$ cat config.mk
export PLATFORM = asap7
export DESIGN_NAME = fetch_unit
export DESIGN_NICKNAME = d
export VERILOG_FILES = /design/src/rtl/mips_pkg.sv /design/src/rtl/sync_fifo.sv /design/src/rtl/fetch_unit.sv
export SDC_FILE = /design/constraint.sdc
export NUM_CORES = 1
export LEC_CHECK = 0
export ABC_AREA = 1
export BUFFER_PORTS_ARGS = -buffer_cell BUFx4_ASAP7_75t_R
export CORE_AREA = 1 1 16 23.7
export CORNER = BC
export CTS_CLUSTER_DIAMETER = 8
export DETAILED_ROUTE_END_ITERATION = 8
export DIE_AREA = 0 0 17 24.7
export PLACE_DENSITY_LB_ADDON = 0.1
export SLEW_MARGIN = 20
export SYNTH_ARGS = -nofsm -noshare
export SYNTH_HDL_FRONTEND = slang
export SYNTH_SLANG_ARGS = --single-unit
$ cat constraint.sdc
# times in ps, capacitances in fF
create_clock -name clk -period 500 [get_ports clk]
set_input_delay 0 -clock clk [delete_from_list [all_inputs] [get_ports clk]]
set_output_delay 0 -clock clk [all_outputs]
set_load 2 [all_outputs]
$ cat src/rtl/mips_pkg.sv
// Shared constants for the MIPS front end: instruction/address widths,
// the PC of instruction memory word 0, and the NOP encoding.
package mips_pkg;
    localparam int          INSTR_W   = 32;
    localparam int          ADDR_W    = 32;
    localparam logic [31:0] BASE_ADDR = 32'h0000_31B0;
    localparam logic [31:0] NOP       = 32'h0000_0000;
endpackage

$ cat src/rtl/sync_fifo.sv
// Synchronous FIFO with a flush input and an occupancy count.
// DEPTH must be a power of two so the pointers wrap without any compare logic.
module sync_fifo #(
    parameter int WIDTH = 32,
    parameter int DEPTH = 4
) (
    input  logic                     clk,
    input  logic                     rst,
    input  logic                     flush,
    input  logic                     push,
    input  logic [WIDTH-1:0]         din,
    input  logic                     pop,
    output logic [WIDTH-1:0]         dout,
    output logic [$clog2(DEPTH):0]   count
);
    localparam int PW = $clog2(DEPTH);

    logic [WIDTH-1:0] mem [DEPTH];
    logic [PW-1:0]    wr_ptr;
    logic [PW-1:0]    rd_ptr;
    logic [PW:0]      cnt;
    logic             do_push;
    logic             do_pop;

    // A push into a full FIFO is only legal when a pop frees a slot in the same cycle.
    assign do_pop  = pop && (cnt != '0);
    assign do_push = push && ((cnt != (PW+1)'(DEPTH)) || do_pop);

    // Storage array: data only, never reset.
    always_ff @(posedge clk) begin
        if (do_push) begin
            mem[wr_ptr] <= din;
        end
    end

    // Pointers and count; flush empties the FIFO like a reset.
    always_ff @(posedge clk) begin
        if (rst || flush) begin
            wr_ptr <= '0;
            rd_ptr <= '0;
            cnt    <= '0;
        end else begin
            if (do_push) begin
                wr_ptr <= wr_ptr + PW'(1);
            end
            if (do_pop) begin
                rd_ptr <= rd_ptr + PW'(1);
            end
            if (do_push && !do_pop) begin
                cnt <= cnt + (PW+1)'(1);
            end else if (!do_push && do_pop) begin
                cnt <= cnt - (PW+1)'(1);
            end
        end
    end

    assign dout  = mem[rd_ptr];
    assign count = cnt;
endmodule

$ cat src/rtl/fetch_unit.sv
// Instruction fetch stage: issues in-order imem requests for the current PC,
// pairs returned words with their PCs and hands them to decode over valid/ready.
// On redirect all buffered words are dropped and responses still in flight are
// counted off in drop_cnt so they never reach decode.
module fetch_unit import mips_pkg::*; #(
    parameter int          DEPTH     = 4,
    parameter logic [31:0] BASE_ADDR = mips_pkg::BASE_ADDR,
    parameter int          AW        = 10
) (
    input  logic               clk,
    input  logic               rst,
    input  logic [ADDR_W-1:0]  pc_in,
    input  logic               redirect,
    output logic               pc_stall,
    output logic               imem_req,
    output logic [AW-1:0]      imem_addr,
    input  logic               imem_gnt,
    input  logic               imem_rvalid,
    input  logic [INSTR_W-1:0] imem_rdata,
    output logic               id_valid,
    input  logic               id_ready,
    output logic [INSTR_W-1:0] id_instr,
    output logic [ADDR_W-1:0]  id_pc,
    output logic               spurious_rsp
);
    localparam int CW = $clog2(DEPTH) + 1;

    logic [CW-1:0]      tag_count;
    logic [CW-1:0]      data_count;
    logic [CW-1:0]      inflight;
    logic [CW-1:0]      drop_cnt;
    logic [CW-1:0]      drop_nxt;
    logic [CW-1:0]      pending;
    logic [ADDR_W-1:0]  tag_head;
    logic [INSTR_W-1:0] data_head;
    logic               accept;
    logic               id_pop;
    logic               rsp_live;
    logic               data_push;

    // Requests accepted but whose word has not come back yet.
    assign inflight = tag_count - data_count;

    // No new requests while stale responses are still being drained.
    assign imem_req  = !rst && !redirect && (tag_count < CW'(DEPTH)) && (drop_cnt == '0);
    assign imem_addr = AW'((pc_in - BASE_ADDR) >> 2);
    assign accept    = imem_req && imem_gnt;
    assign pc_stall  = !accept;

    assign rsp_live  = imem_rvalid && (drop_cnt == '0) && (inflight != '0);
    assign data_push = rsp_live && !redirect;

    assign id_valid  = !rst && (data_count != '0);
    assign id_pop    = id_valid && id_ready && !redirect;
    assign id_instr  = id_valid ? data_head : NOP;
    assign id_pc     = id_valid ? tag_head  : '0;

    sync_fifo #(.WIDTH(ADDR_W), .DEPTH(DEPTH)) u_tagq (
        .clk   (clk),
        .rst   (rst),
        .flush (redirect),
        .push  (accept),
        .din   (pc_in),
        .pop   (id_pop),
        .dout  (tag_head),
        .count (tag_count)
    );

    sync_fifo #(.WIDTH(INSTR_W), .DEPTH(DEPTH)) u_dataq (
        .clk   (clk),
        .rst   (rst),
        .flush (redirect),
        .push  (data_push),
        .din   (imem_rdata),
        .pop   (id_pop),
        .dout  (data_head),
        .count (data_count)
    );

    // Responses still owed after a redirect; a response arriving in the redirect
    // cycle itself is already consumed and is not counted again.
    assign pending = drop_cnt + inflight;

    // Next value of the drop counter.
    always_comb begin
        drop_nxt = drop_cnt;
        if (redirect) begin
            drop_nxt = pending - CW'(imem_rvalid && (pending != '0));
        end else if (imem_rvalid && (drop_cnt != '0)) begin
            drop_nxt = drop_cnt - CW'(1);
        end
    end

    // Drop counter register.
    always_ff @(posedge clk) begin
        if (rst) begin
            drop_cnt <= '0;
        end else begin
            drop_cnt <= drop_nxt;
        end
    end

    // Sticky flag: a response arrived when nothing was outstanding or owed.
    always_ff @(posedge clk) begin
        if (rst) begin
            spurious_rsp <= 1'b0;
        end else if (imem_rvalid && (drop_cnt == '0) && (inflight == '0)) begin
            spurious_rsp <= 1'b1;
        end
    end
endmodule
Word level (Yosys, flattened, before mapping)
Memories as Yosys holds them, arrays and structs flattened. A register that Yosys moved wholly into a read port is not among the register bits.
Cells that the tools add are included.
W data, S select, Z words.
{ "word_totals": {"regBits": 18, "latch_bits": 0, "ram_bits": 256, "romBits": 0, "input_bits": 70, "output_inout_bits": 78, "wordCells": 83, "mem_count": 2} }
{ "memory_table": {"columns": ["name", "depth", "word_bits", "rd", "rd_clocked_by_memory_dff", "write_ports", "line", "source"], "rows": [
  ["u_dataq.mem", 4, 32, 1, 1, 1, "sync_fifo.sv:18", "logic [WIDTH-1:0] mem [DEPTH];"],
  ["u_tagq.mem", 4, 32, 1, 1, 1, "sync_fifo.sv:18", null]
]} }
{ "classes": {"addsub": 13, "mul": 0, "n_div": 0, "order_cmp": 1, "n_eq_ne": 2, "n_shift": 0, "muxes": 16, "n_bitwise": 0, "n_reduce_logical": 41} }
{ "ops": {"columns": ["op", "count"], "rows": [
  ["$mux W32", 2],
  ["$logic_and A1 B1 Y1", 21],
  ["$mux W3", 6],
  ["$reduce_bool A3 Y1", 5],
  ["$sub A12 B9 Y12 const B", 1],
  ["$sub A3 B1 Y3 const B", 3],
  ["$add A2 B1 Y2 const B", 4],
  ["$mux W2", 4],
  ["$logic_not A1 Y1", 7],
  ["$add A3 B1 Y3 const B", 2],
  ["$logic_not A3 Y1", 2],
  ["$ne A3 B3 Y1 const B", 2],
  ["$reduce_bool A2 Y1", 3],
  ["$mux W1", 4],
  ["$add A3 B3 Y3", 1],
  ["$logic_or A1 B1 Y1", 3],
  ["$lt A3 B3 Y1 const B", 1],
  ["$sub A3 B1 Y3", 1],
  ["$sub A3 B3 Y3", 1]
]} }

Longest topological paths before layout
Gate-level depths: netlist of run 1.
{ "logic_depth": {"ltp_word": 11, "mapped_depth": 13, "ltp_nobuf": 11} }

Modules after synthesis
From an unflattened synthesis of run 1, not the netlist that was laid out.
{ "hier_totals": {"hier_cells": 1467, "area_unflattened_um2": 195.430} }
{ "modules_own_cells": {"columns": ["mod", "instances", "cells_per_inst", "area_each_um2", "seq_area_each_um2"], "rows": [
  ["sync_fifo", 2, 648, 89.448, 39.949],
  ["fetch_unit", 1, 171, 16.534, 1.166]
]} }

Worst setup path after synthesis of run 1
No wires, ideal clock.
{ "synth_path": {"path_kind": "register -> register", "start": "register u_dataq.cnt[0], in the netlist u_dataq.count[0]", "end": "memory u_dataq.mem[0][10]", "setup_time_ps": 15.1, "arrival_time_ps": 245.4, "required_ps": 484.9, "setup_slack_ps": 239.6, "path_stages_with_launch": 12, "path_buffers": 2, "cell_sequence": "DFFHQNx1 -> INVx1 -> NAND2x1 -> FAx1 -> INVx1 -> NAND2x1 -> AOI21x1 -> OR4x1 -> BUFx2 -> BUFx2 -> NAND2x1 -> OA21x2"} }
{ "synth_via": {"elab_chain_cells": 9, "elab_cells_between_ends": 14, "cone_classes": "add/sub: 1; eq/ne: 1; mux: 2; reduce/logical: 10"} }
{ "synth_rtl": {"columns": ["item", "line", "source"], "rows": [
  ["start, declared", "sync_fifo.sv:21", "logic [PW:0] cnt;"],
  ["start signal, assigned", "sync_fifo.sv:50", "cnt <= cnt + (PW+1)'(1);"],
  ["start signal, assigned", "sync_fifo.sv:52", "cnt <= cnt - (PW+1)'(1);"],
  ["parallel branches: the longest is 6 deep, another holds $sub A3 B3 Y3", null, null],
  ["$logic_and A1 B1 Y1 (*)", "sync_fifo.sv:27", "assign do_push = push && ((cnt != (PW+1)'(DEPTH)) || do_pop);"],
  ["$mux W1 (*)", "sync_fifo.sv:31", "if (do_push) begin"],
  ["$mux W1 (not written as such) (*)", "sync_fifo.sv:32", "mem[wr_ptr] <= din;"],
  ["end, declared", "sync_fifo.sv:18", null]
]} }
Every way passes the cells marked *.

Worst setup path after layout of run 1
{ "layout_path": {"start": "register u_dataq.cnt[1], in the netlist u_dataq.count[1]", "end": "output id_pc[5]"} }
{ "layout_via": {"elab_chain_cells": 3} }
{ "layout_rtl": {"columns": ["item", "line", "source"], "rows": [
  ["$reduce_bool A3 Y1", "fetch_unit.sv:53", "assign id_valid = !rst && (data_count != '0);"],
  ["$logic_and A1 B1 Y1", "fetch_unit.sv:53", null],
  ["$mux W32", "fetch_unit.sv:56", "assign id_pc = id_valid ? tag_head : '0;"],
  ["end, declared", "fetch_unit.sv:23", "output logic [ADDR_W-1:0] id_pc,"]
]} }
No other way between the ends.

==> flow_metrics.tcl, run 1 <==
set metrics [dict create \
    synth_comb_area_leader "compound AO/OA/AOI/OAI gates" \
    use_m4_pct 2.09 \
    finalHoldViolations 0 \
    chipWidth_um 17 \
    drv_cap 0 \
    min_path_cells 7 \
    grt_pass1_vias 12661 \
    finClkSkew_ps 5.79 \
    post-route-util_pct 67.3 \
    vias_per_cell 6.72 \
    drc 0 \
    layout.cells.non_filler 1973 \
    num_vias 13268 \
    p_int_mw 1.48 \
    htreeDepth 1 \
    synthAdderAreaFrac_pct 0.224 \
    seq_power_share_pct 51.4 \
    path_clk_slew_ps 16 \
    clkPwrFrac_pct 30.5 \
    setup_tns_ps 0 \
    vdd_drop_max_mv 4.78 \
    ys_ff_latch 278 \
    cts_buffer_depth 3 \
    ios 148 \
    hold_end "u_dataq.count[1]$_SDFFE_PP0P_" \
    wire_per_inst_um 1.86 \
    ys_types 27 \
    p_leak_nw 149 \
    rsz0062_at_grt "no" \
    place_congestion 0.542 \
    layout-drive-gt1-share_pct 37.2 \
    grt_util_m3_pct 24.0 \
    p_sw_uw 465 \
    core-area_sq_um 335 \
    hold_ws_ps 2.31 \
    status "completed" \
    pwr-share-comb_pct 18.1 \
    synth-xor-area-share_pct 1.41 \
    clock-sinks 278 \
    crit-reg2reg-capture "u_dataq.mem[0][12]$_DFFE_PP_" \
    grt-ovfl-total 0 \
    fmax_ghz 2.77 \
    dieArea_sq_um 420 \
    diodes 0 \
    grt_use_m2_pct 22.4 \
    setup_viol 0 \
    cpPeakStageDelay_ps 61 \
    path_max_fanout 38 \
    placedCellCount 1610 \
    hpwl_mm 2.15 \
    initial_utilization_pct 54.4 \
    min_period_over_period_pct 72.1 \
    area_delta_synth_final_pct 23.7 \
    synthSimpleGateAreaFrac_pct 16.6 \
    slew_headroom_pct 21.7 \
    cts_buffers 15 \
    syn_inst 1386 \
    grt_pass1_wl_mm 5.95 \
    synth_seq_area_share_pct 44.4 \
    busiest_layer "M3" \
    syn-num-nets 1458 \
    min_from "redirect" \
    totalWireLength_mm 3.68 \
    rows 83 \
    switching_share_pct 23.9 \
    postRouteAntennaNets 0 \
    crit_type "reg2out" \
    slew_violations 0 \
    cp_slowest_cell "AO21x2" \
    ff2ff_path_depth 10 \
    min_period_ps 361 \
    tightest_slew_ps 251 \
    ctsResizeCount 0 \
    clk_latency_ps 65 \
    yosys_warnings 1 \
    synth_compound_area_share_pct 31.6 \
    r2r_slack_ps 145 \
    cp-end-kind "primary output" \
    start_kind "register" \
    first_pass_iters 3 \
    die_h_um 24.7 \
    required_ps 500 \
    synth_area_sq_um 182 \
    powerDensity_nw_per_um2 8620 \
    drt_iter0_drc 205 \
    grt_usage_pct 10.5 \
    nNetsFinal 1872 \
    arrival_ps 361 \
    reg2reg_from "u_dataq.count[0]$_SDFFE_PP0P_" \
    grt_max_degree 65 \
    cts-root-buf "BUFx8" \
    critical_path.cell_chain "NAND2x1 > INVx1 > AO21x2 > BUFx6f > AOI21x1 > BUFx4" \
    hold_class "in2reg" \
    io_buffers 147 \
    cts_tree "done" \
    syn_area_per_cell_sq_um 0.132 \
]
how the worst max path moves through the flow:
stage | from | to | slack, ps | cells past startpoint
2_1_floorplan | u_dataq.count[0]$_SDFFE_PP0P_ | u_dataq.mem[0][10]$_DFFE_PP_ | 240 | 11
5_1_grt | u_dataq.count[1]$_SDFFE_PP0P_ | id_pc[5] | 125 | 6
4_1_cts | u_dataq.count[1]$_SDFFE_PP0P_ | id_pc[5] | 154 | 6
3_3_place_gp | u_dataq.count[0]$_SDFFE_PP0P_ | u_dataq.mem[1][20]$_DFFE_PP_ | 173 | 12
3_5_place_dp | u_dataq.count[0]$_SDFFE_PP0P_ | u_dataq.mem[1][17]$_DFFE_PP_ | 169 | 12
6_report | u_dataq.count[1]$_SDFFE_PP0P_ | id_pc[5] | 139 | 6
critical path: cells and delay by family (launching register included):
family,cells,cell delay (ps)
compound gates,2,90
buf+inv,3,83
simple gates,1,20
flops,1,55
area by class of cell:
class	instances	area, sq um
fill	1741	110
multi-input combinational	967	91.1
sequential	278	81.1
timing repair buffer	500	41.1
clock buffer	22	5.38
tap	166	4.84
inverter	38	1.69
clock inverter	2	0.496
cell usage after synthesis (all sizes together):
| library cell | count | area (sq um) |
|---|---|---|
| AND2 | 7 | 0.612 |
| DFFHQN | 278 | 81.1 |
| AO21 | 425 | 37.2 |
| NAND2 | 125 | 11.2 |
| OR4 | 1 | 0.102 |
| AND3 | 7 | 0.729 |
| INV | 38 | 1.69 |
| XOR2 | 10 | 1.60 |
| FA | 2 | 0.408 |
| OA21 | 106 | 10.8 |
| OR3 | 4 | 0.350 |
| OR2 | 1 | 0.0875 |
| XNOR2 | 6 | 0.962 |
| OAI21 | 6 | 0.700 |
| OAI22 | 1 | 0.146 |
| NOR2 | 187 | 16.7 |
| NAND3 | 3 | 0.481 |
| AOI21 | 76 | 8.86 |
| BUF | 103 | 8.75 |
cells by family after synthesis:
group / Yosys count
compound gates: 614
xor+xnor: 16
buf+inv: 141
simple gates: 335
fa+ha+maj: 2
flops: 278
placed cells by master, fill, tap and decap left out, types with 3 or more instances in the layout:
| cell type | count |
|---|---|
| XOR2x2 | 10 |
| DFFHQNx1 | 278 |
| AND3x1 | 5 |
| INVx1 | 37 |
| BUFx16f | 12 |
| BUFx8 | 3 |
| OAI21x1 | 6 |
| BUFx3 | 12 |
| BUFx4f | 4 |
| BUFx2 | 340 |
| AND2x2 | 7 |
| NAND3x1 | 3 |
| NAND2x2 | 5 |
| OA21x2 | 106 |
| NAND2x1 | 120 |
| AOI21x1 | 76 |
| BUFx4 | 147 |
| NOR2x2 | 6 |
| NOR2x1 | 181 |
| XNOR2x2 | 6 |
| AO21x1 | 423 |
repair_timing:
action,CTS,global route
hold buffers,330,9
endpoints found under the setup margin,0,0
setup buffers,0,0
endpoints found under the hold margin,277,10
power groups by stage:
| stage | clock (mW) | sequential (mW) | combinational [mW] |
|---|---|---|---|
| after floorplan | 0 | 1.02 | 0.248 |
| after global routing | 0.620 | 1.00 | 0.367 |
| after CTS | 0.600 | 1.00 | 0.350 |
| after detailed placement | 0 | 1.03 | 0.296 |
| after global placement | 0 | 1.03 | 0.293 |
| final | 0.593 | 0.998 | 0.352 |
flip-flops by register name (all words and copies together) (netlist names), 2 cells and up, named ones only:
name,cells
u_dataq.mem,128
u_dataq.wr_ptr,2
u_dataq.rd_ptr,2
u_tagq.count,3
u_dataq.count,3
u_tagq.wr_ptr,2
drop_cnt,3
u_tagq.rd_ptr,2
u_tagq.mem,128
metrics by stage:
stage | setup WS [ps] | power, mW | area [sq um]
2_1_floorplan | 240 | 1.27 | 182
3_3_place_gp | 173 | 1.32 | 195
3_5_place_dp | 169 | 1.32 | 195
4_1_cts | 154 | 1.95 | 225
5_1_grt | 125 | 1.99 | 226
6_report | 139 | 1.94 | 226
per-layer routing:
metal  wire length [um]  share of wire (%)
M2                 1380                 37
M3                 1970                 54
M7                    0                  0
M5                   83                2.3
M6                    0                  0
M4                  243                6.6
(Power assumes the default switching activity.)
==> run 2: changes to the inputs <==
--- a/config.mk
+++ b/config.mk
@@ -7,11 +7,11 @@
 export LEC_CHECK = 0
 export ABC_AREA = 1
 export BUFFER_PORTS_ARGS = -buffer_cell BUFx4_ASAP7_75t_R
-export CORE_AREA = 1 1 16 23.7
+export CORE_AREA = 1 1 16.2 23.9
 export CORNER = BC
 export CTS_CLUSTER_DIAMETER = 8
 export DETAILED_ROUTE_END_ITERATION = 8
-export DIE_AREA = 0 0 17 24.7
+export DIE_AREA = 0 0 17.2 24.9
 export PLACE_DENSITY_LB_ADDON = 0.1
 export SLEW_MARGIN = 20
 export SYNTH_ARGS = -nofsm -noshare
==> constraint.sdc (replaced) <==
# times in ps, capacitances in fF
create_clock -name clk -period 330 [get_ports clk]
set_input_delay 0 -clock clk [delete_from_list [all_inputs] [get_ports clk]]
set_output_delay 0 -clock clk [all_outputs]
set_load 2 [all_outputs]
==> flow_metrics.tcl, run 2 (same netlist as run 1, synthesis figures left out) <==
set metrics [dict create \
    p_sw_uw 710 \
    htreeDepth 1 \
    clock-sinks 278 \
    hold_class "in2reg" \
    required_ps 330 \
    nNetsFinal 1888 \
    use_m4_pct 2.15 \
    busiest_layer "M3" \
    hpwl_mm 2.20 \
    area_delta_synth_final_pct 24.7 \
    vias_per_cell 6.66 \
    tightest_slew_ps 192 \
    drv_cap 0 \
    chipWidth_um 17.2 \
    p_total_mw 2.92 \
    setup_tns_ps 0 \
    fill_cells 1809 \
    wl_m4_um 276 \
    reg_top3 "u_dataq.mem x128, u_tagq.mem x128" \
    totalWireLength_mm 3.70 \
    dp_slack_ps 54.4 \
    seq_power_share_pct 51.7 \
    grt_max_degree 65 \
    final_common_cell "AO21x1" \
    switching_share_pct 24.3 \
    min_period_ps 310 \
    fin_ws_ps 20.1 \
    arrival_ps 310 \
    wl_m2_mm 1.41 \
    clk_latency_ps 66 \
    core-area_sq_um 344 \
    slew_violations 0 \
    grt_use_m2_pct 22.7 \
    crit_type "reg2out" \
    drc 0 \
    vdd_drop_max_mv 6.50 \
    first_pass_iters 4 \
    p_leak_nw 152 \
    grt-ovfl-total 0 \
    mostFrequentLayoutCells "423 x AO21x1, 339 x BUFx2, 278 x DFFHQNx1" \
    ios 148 \
    cts-root-buf "BUFx8" \
    fmax_ghz 3.23 \
    slew_headroom_pct 39.9 \
    finClkSkew_ps 7.61 \
    path_max_fanout 19 \
    postCtsSetupRepairBufs 0 \
    place_congestion 0.540 \
    wire_per_inst_um 1.86 \
    layout-drive-gt1-share_pct 37.8 \
    wl_m3_mm 1.91 \
    cp_slowest_cell "DFFHQNx1" \
    cts_buffer_depth 3 \
    cts_buffers 15 \
    hold_ws_ps 2.03 \
    pwr-share-comb_pct 18.3 \
    rows 84 \
    powerDensity_nw_per_um2 12800 \
    cpPeakStageDelay_ps 55 \
    status "completed" \
    cts_tree "done" \
    cp-end-kind "primary output" \
    finalHoldViolations 0 \
    setup_viol 0 \
    io_buffers 147 \
    p_int_mw 2.21 \
    dieArea_sq_um 428 \
    grt_usage_pct 10.4 \
    drt_iter0_drc 364 \
    path_clk_slew_ps 14 \
    critical_path.cell_chain "NAND2x1 > INVx1 > AO21x2 > BUFx6f > AOI21x1 > BUFx4" \
    grt_util_m3_pct 23.0 \
    num_vias 13269 \
    start_kind "register" \
    diodes 0 \
    initial_utilization_pct 53.0 \
    grt_pass1_vias 12855 \
    clkPwrFrac_pct 30.0 \
    postRouteAntennaNets 0 \
    grt_pass1_wl_mm 6.04 \
    die_h_um 24.9 \
    min_period_over_period_pct 93.9 \
    post-route-util_pct 66.1 \
    rsz0062_at_grt "no" \
]
## run 2: power groups by stage
| stage | Clock, mW | Combinational, mW | Sequential, mW |
|---|---|---|---|
| 6_report | 0.877 | 0.534 | 1.51 |
| 5_1_grt | 0.919 | 0.558 | 1.52 |
| 4_1_cts | 0.890 | 0.531 | 1.51 |
| 3_5_place_dp | 0 | 0.447 | 1.56 |
| 3_3_place_gp | 0 | 0.442 | 1.56 |
| 2_1_floorplan | 0 | 0.375 | 1.55 |
## run 2: what timing repair did
action / in CTS / in global routing
hold buffers: 333 / 6
hold endpoints to repair: 277 / 9
gates resized for setup: 0 / 0
## run 2: metrics by stage
step	instance area, sq um	std cells
detailed placement	197	1628
global placement	197	1628
CTS	227	1985
finish	228	1991
global route	228	1991
floorplan	182	1386
## run 2: layout make-up
| type | count | area (sq um) | share of cell area (%) |
|---|---|---|---|
| Clock inverter | 5 | 0.729 | 0.320 |
| Sequential cell | 278 | 81.1 | 35.6 |
| Timing Repair Buffer | 516 | 43.2 | 19.0 |
| Clock buffer | 19 | 4.96 | 2.18 |
| Tap cell | 168 | 4.90 | 2.15 |
| Inverter | 38 | 1.71 | 0.750 |
| Multi-Input combinational cell | 967 | 91.1 | 40.0 |
## run 2: final timing paths
path | startpoint | endpoint | cells past startpoint | slack, ps
min | id_ready | u_dataq.wr_ptr[0]$_SDFFE_PP0P_ | 7 | 2
max | u_dataq.count[1]$_SDFFE_PP0P_ | id_pc[23] | 6 | 20
min reg2reg | u_tagq.mem[0][13]$_DFFE_PP_ | u_tagq.mem[0][13]$_DFFE_PP_ | 2 | 45
max reg2reg | u_dataq.count[0]$_SDFFE_PP0P_ | u_dataq.mem[2][10]$_DFFE_PP_ | 12 | 43
## run 2: worst max-delay path, delay by kind of cell, from the launching register on
kind | cells | cell delay (ps)
AOI/OAI and AO/OA | 2 | 66
buffers and inverters | 3 | 78
DFF | 1 | 55
and+or+nand+nor | 1 | 21
## run 2: metal layers
layer  vias to the layer above  share of wire [%]
M5                           0                2.8
M7                           -                  0
M3                         531                 52
M2                        7145                 38
M4                          84                7.5
M6                           0                  0
M1                        5509                  -
==> run 3: changes to the inputs <==
--- a/config.mk
+++ b/config.mk
@@ -7,11 +7,12 @@
 export LEC_CHECK = 0
 export ABC_AREA = 1
 export BUFFER_PORTS_ARGS = -buffer_cell BUFx4_ASAP7_75t_R
-export CORE_AREA = 1 1 16.2 23.9
+export CORE_AREA = 1 1 16 23.7
 export CORNER = BC
+export CTS_BUF_LIST = BUFx4_ASAP7_75t_R
 export CTS_CLUSTER_DIAMETER = 8
 export DETAILED_ROUTE_END_ITERATION = 8
-export DIE_AREA = 0 0 17.2 24.9
+export DIE_AREA = 0 0 17 24.7
 export PLACE_DENSITY_LB_ADDON = 0.1
 export SLEW_MARGIN = 20
 export SYNTH_ARGS = -nofsm -noshare
==> flow_metrics.tcl, run 3 (same netlist as run 1, synthesis figures left out) <==
set metrics [dict create \
    slew_headroom_pct 37.0 \
    vdd_drop_max_mv 5.75 \
    p_total_mw 3.01 \
    totalWireLength_mm 3.91 \
    die_h_um 24.7 \
    hold_ws_ps 6.18 \
    fill_cells 1744 \
    initial_utilization_pct 54.4 \
    post-route-util_pct 70.0 \
    start_kind "register" \
    crit_type "reg2out" \
    drc 0 \
    cts-root-buf "BUFx4" \
    arrival_ps 313 \
    min_period_over_period_pct 94.8 \
    postCtsHoldBufs 343 \
    wire_per_inst_um 1.85 \
    ios 148 \
    cts_buffers 45 \
    path_max_fanout 17 \
    hold_class "in2reg" \
    rows 83 \
    grt_max_degree 65 \
    setup_viol 0 \
    cp-end-kind "primary output" \
    mostFrequentLayoutCells "423 x AO21x1, 408 x BUFx2, 278 x DFFHQNx1" \
    drt_iter0_drc 142 \
    core-area_sq_um 335 \
    cp_slowest_cell "DFFHQNx1" \
    io_buffers 147 \
    min_period_ps 313 \
    ctsResizeCount 0 \
    chipWidth_um 17 \
    postRouteAntennaNets 0 \
    drv_cap 0 \
    required_ps 330 \
    rsz0062_at_grt "no" \
    final_common_cell "AO21x1" \
    status "completed" \
    critical_path_cell_count 6 \
    tightest_slew_ps 201 \
    regArea_sq_um 81.1 \
    clk_latency_ps 71 \
    cp_num_buf_inv 3 \
    cts_tree "done" \
    critical_path.top_delay_family "buffers and inverters" \
    grt-ovfl-total 0 \
    grt_usage_pct 11.1 \
    fin_ws_ps 17.1 \
    nNetsFinal 1992 \
    setup_tns_ps 0 \
    dp_slack_ps 50.3 \
    num_vias 14039 \
    grt_pass1_vias 13422 \
    powerDensity_nw_per_um2 12900 \
    first_pass_iters 4 \
    vias_per_cell 6.64 \
    finalHoldViolations 0 \
    reg_top3 "u_dataq.mem x128, u_tagq.mem x128" \
    ff2ff_path_depth 13 \
    p_leak_nw 156 \
    finClkSkew_ps 4.51 \
    grt_pass1_wl_mm 6.28 \
    htreeDepth 2 \
    cts_buffer_depth 3 \
    layout-drive-gt1-share_pct 41.8 \
    slew_violations 0 \
    diodes 0 \
    hpwl_mm 2.27 \
    area_delta_synth_final_pct 28.6 \
    postCtsSetupRepairBufs 0 \
    dieArea_sq_um 420 \
    fmax_ghz 3.20 \
    min_path_cells 6 \
    multi_input_area_sq_um 91.1 \
    cpPeakStageDelay_ps 55 \
    path_clk_slew_ps 13 \
    place_congestion 0.541 \
    clock-sinks 278 \
    critical_path.cell_chain "NAND2x1 > INVx1 > AO21x2 > BUFx3 > AOI21x1 > BUFx4" \
]
run 3: cell count changes in the layout (fill, tap and decap cells not counted):
| cell | previous run | this run |
|---|---|---|
| BUFx12 | 1 | 0 |
| BUFx16f | 12 | 0 |
| INVx2 | 1 | 6 |
| BUFx4 | 147 | 216 |
| CKINVDCx6p67 | 1 | 0 |
| BUFx3 | 16 | 23 |
| INVx6 | 2 | 0 |
| BUFx4f | 3 | 0 |
| INVx1 | 36 | 37 |
| INVx3 | 3 | 1 |
| BUFx8 | 3 | 0 |
| BUFx6f | 14 | 12 |
| BUFx2 | 339 | 408 |
run 3: worst paths after layout:
path | to | start | slack, ps
hold / removal | u_tagq.mem[1][9]$_DFFE_PP_ | pc_in[9] | 6
setup / recovery | id_pc[6] | u_dataq.count[1]$_SDFFE_PP0P_ | 17
setup reg to reg | u_dataq.mem[1][0]$_DFFE_PP_ | u_dataq.count[0]$_SDFFE_PP0P_ | 38
hold reg to reg | u_tagq.mem[2][10]$_DFFE_PP_ | u_tagq.mem[2][10]$_DFFE_PP_ | 45
run 3: routing by layer:
metal  wire length, um  GRT usage, %  share of wire [%]  vias up
M3                2050          24.5                 52      657
M2                1420          23.5                 36     7513
M5                 120          2.85                3.1        2
M1                   -             -                  -     5738
M6                   0             0                  0        0
M7                   0             0                  0        -
M4                 312          2.96                8.0      129
run 3: final cells by class:
class,count,share of cell area [%]
Clock inverter,6,0.149
Inverter,38,0.721
Sequential cell,278,34.6
Timing Repair Buffer,590,20.7
Multi-Input combinational cell,967,38.8
Clock buffer,69,3.00
Tap cell,166,2.06
run 3: worst register-to-register path, stage by stage (launching register included):
cell and delay [ps]:
DFFHQNx1 49, INVx1 19, NAND2x1 15, FAx1 20
INVx1 17, NAND2x1 10, AOI21x1 14, NOR2x2 19
NAND2x2 20, NOR2x2 28, BUFx3 38, NOR2x1 10
AO21x1 12, BUFx2 13
run 3: metrics by stage:
stage	cells	area [sq um]
2_1_floorplan	1386	182
3_3_place_gp	1631	197
3_5_place_dp	1631	197
4_1_cts	2049	230
5_1_grt	2114	235
6_report	2114	235
run 3: report_power, final:
part / switching [mW] / internal, mW
Clock: 0.448 / 0.497
Combinational: 0.196 / 0.357
Sequential: 0.0717 / 1.44
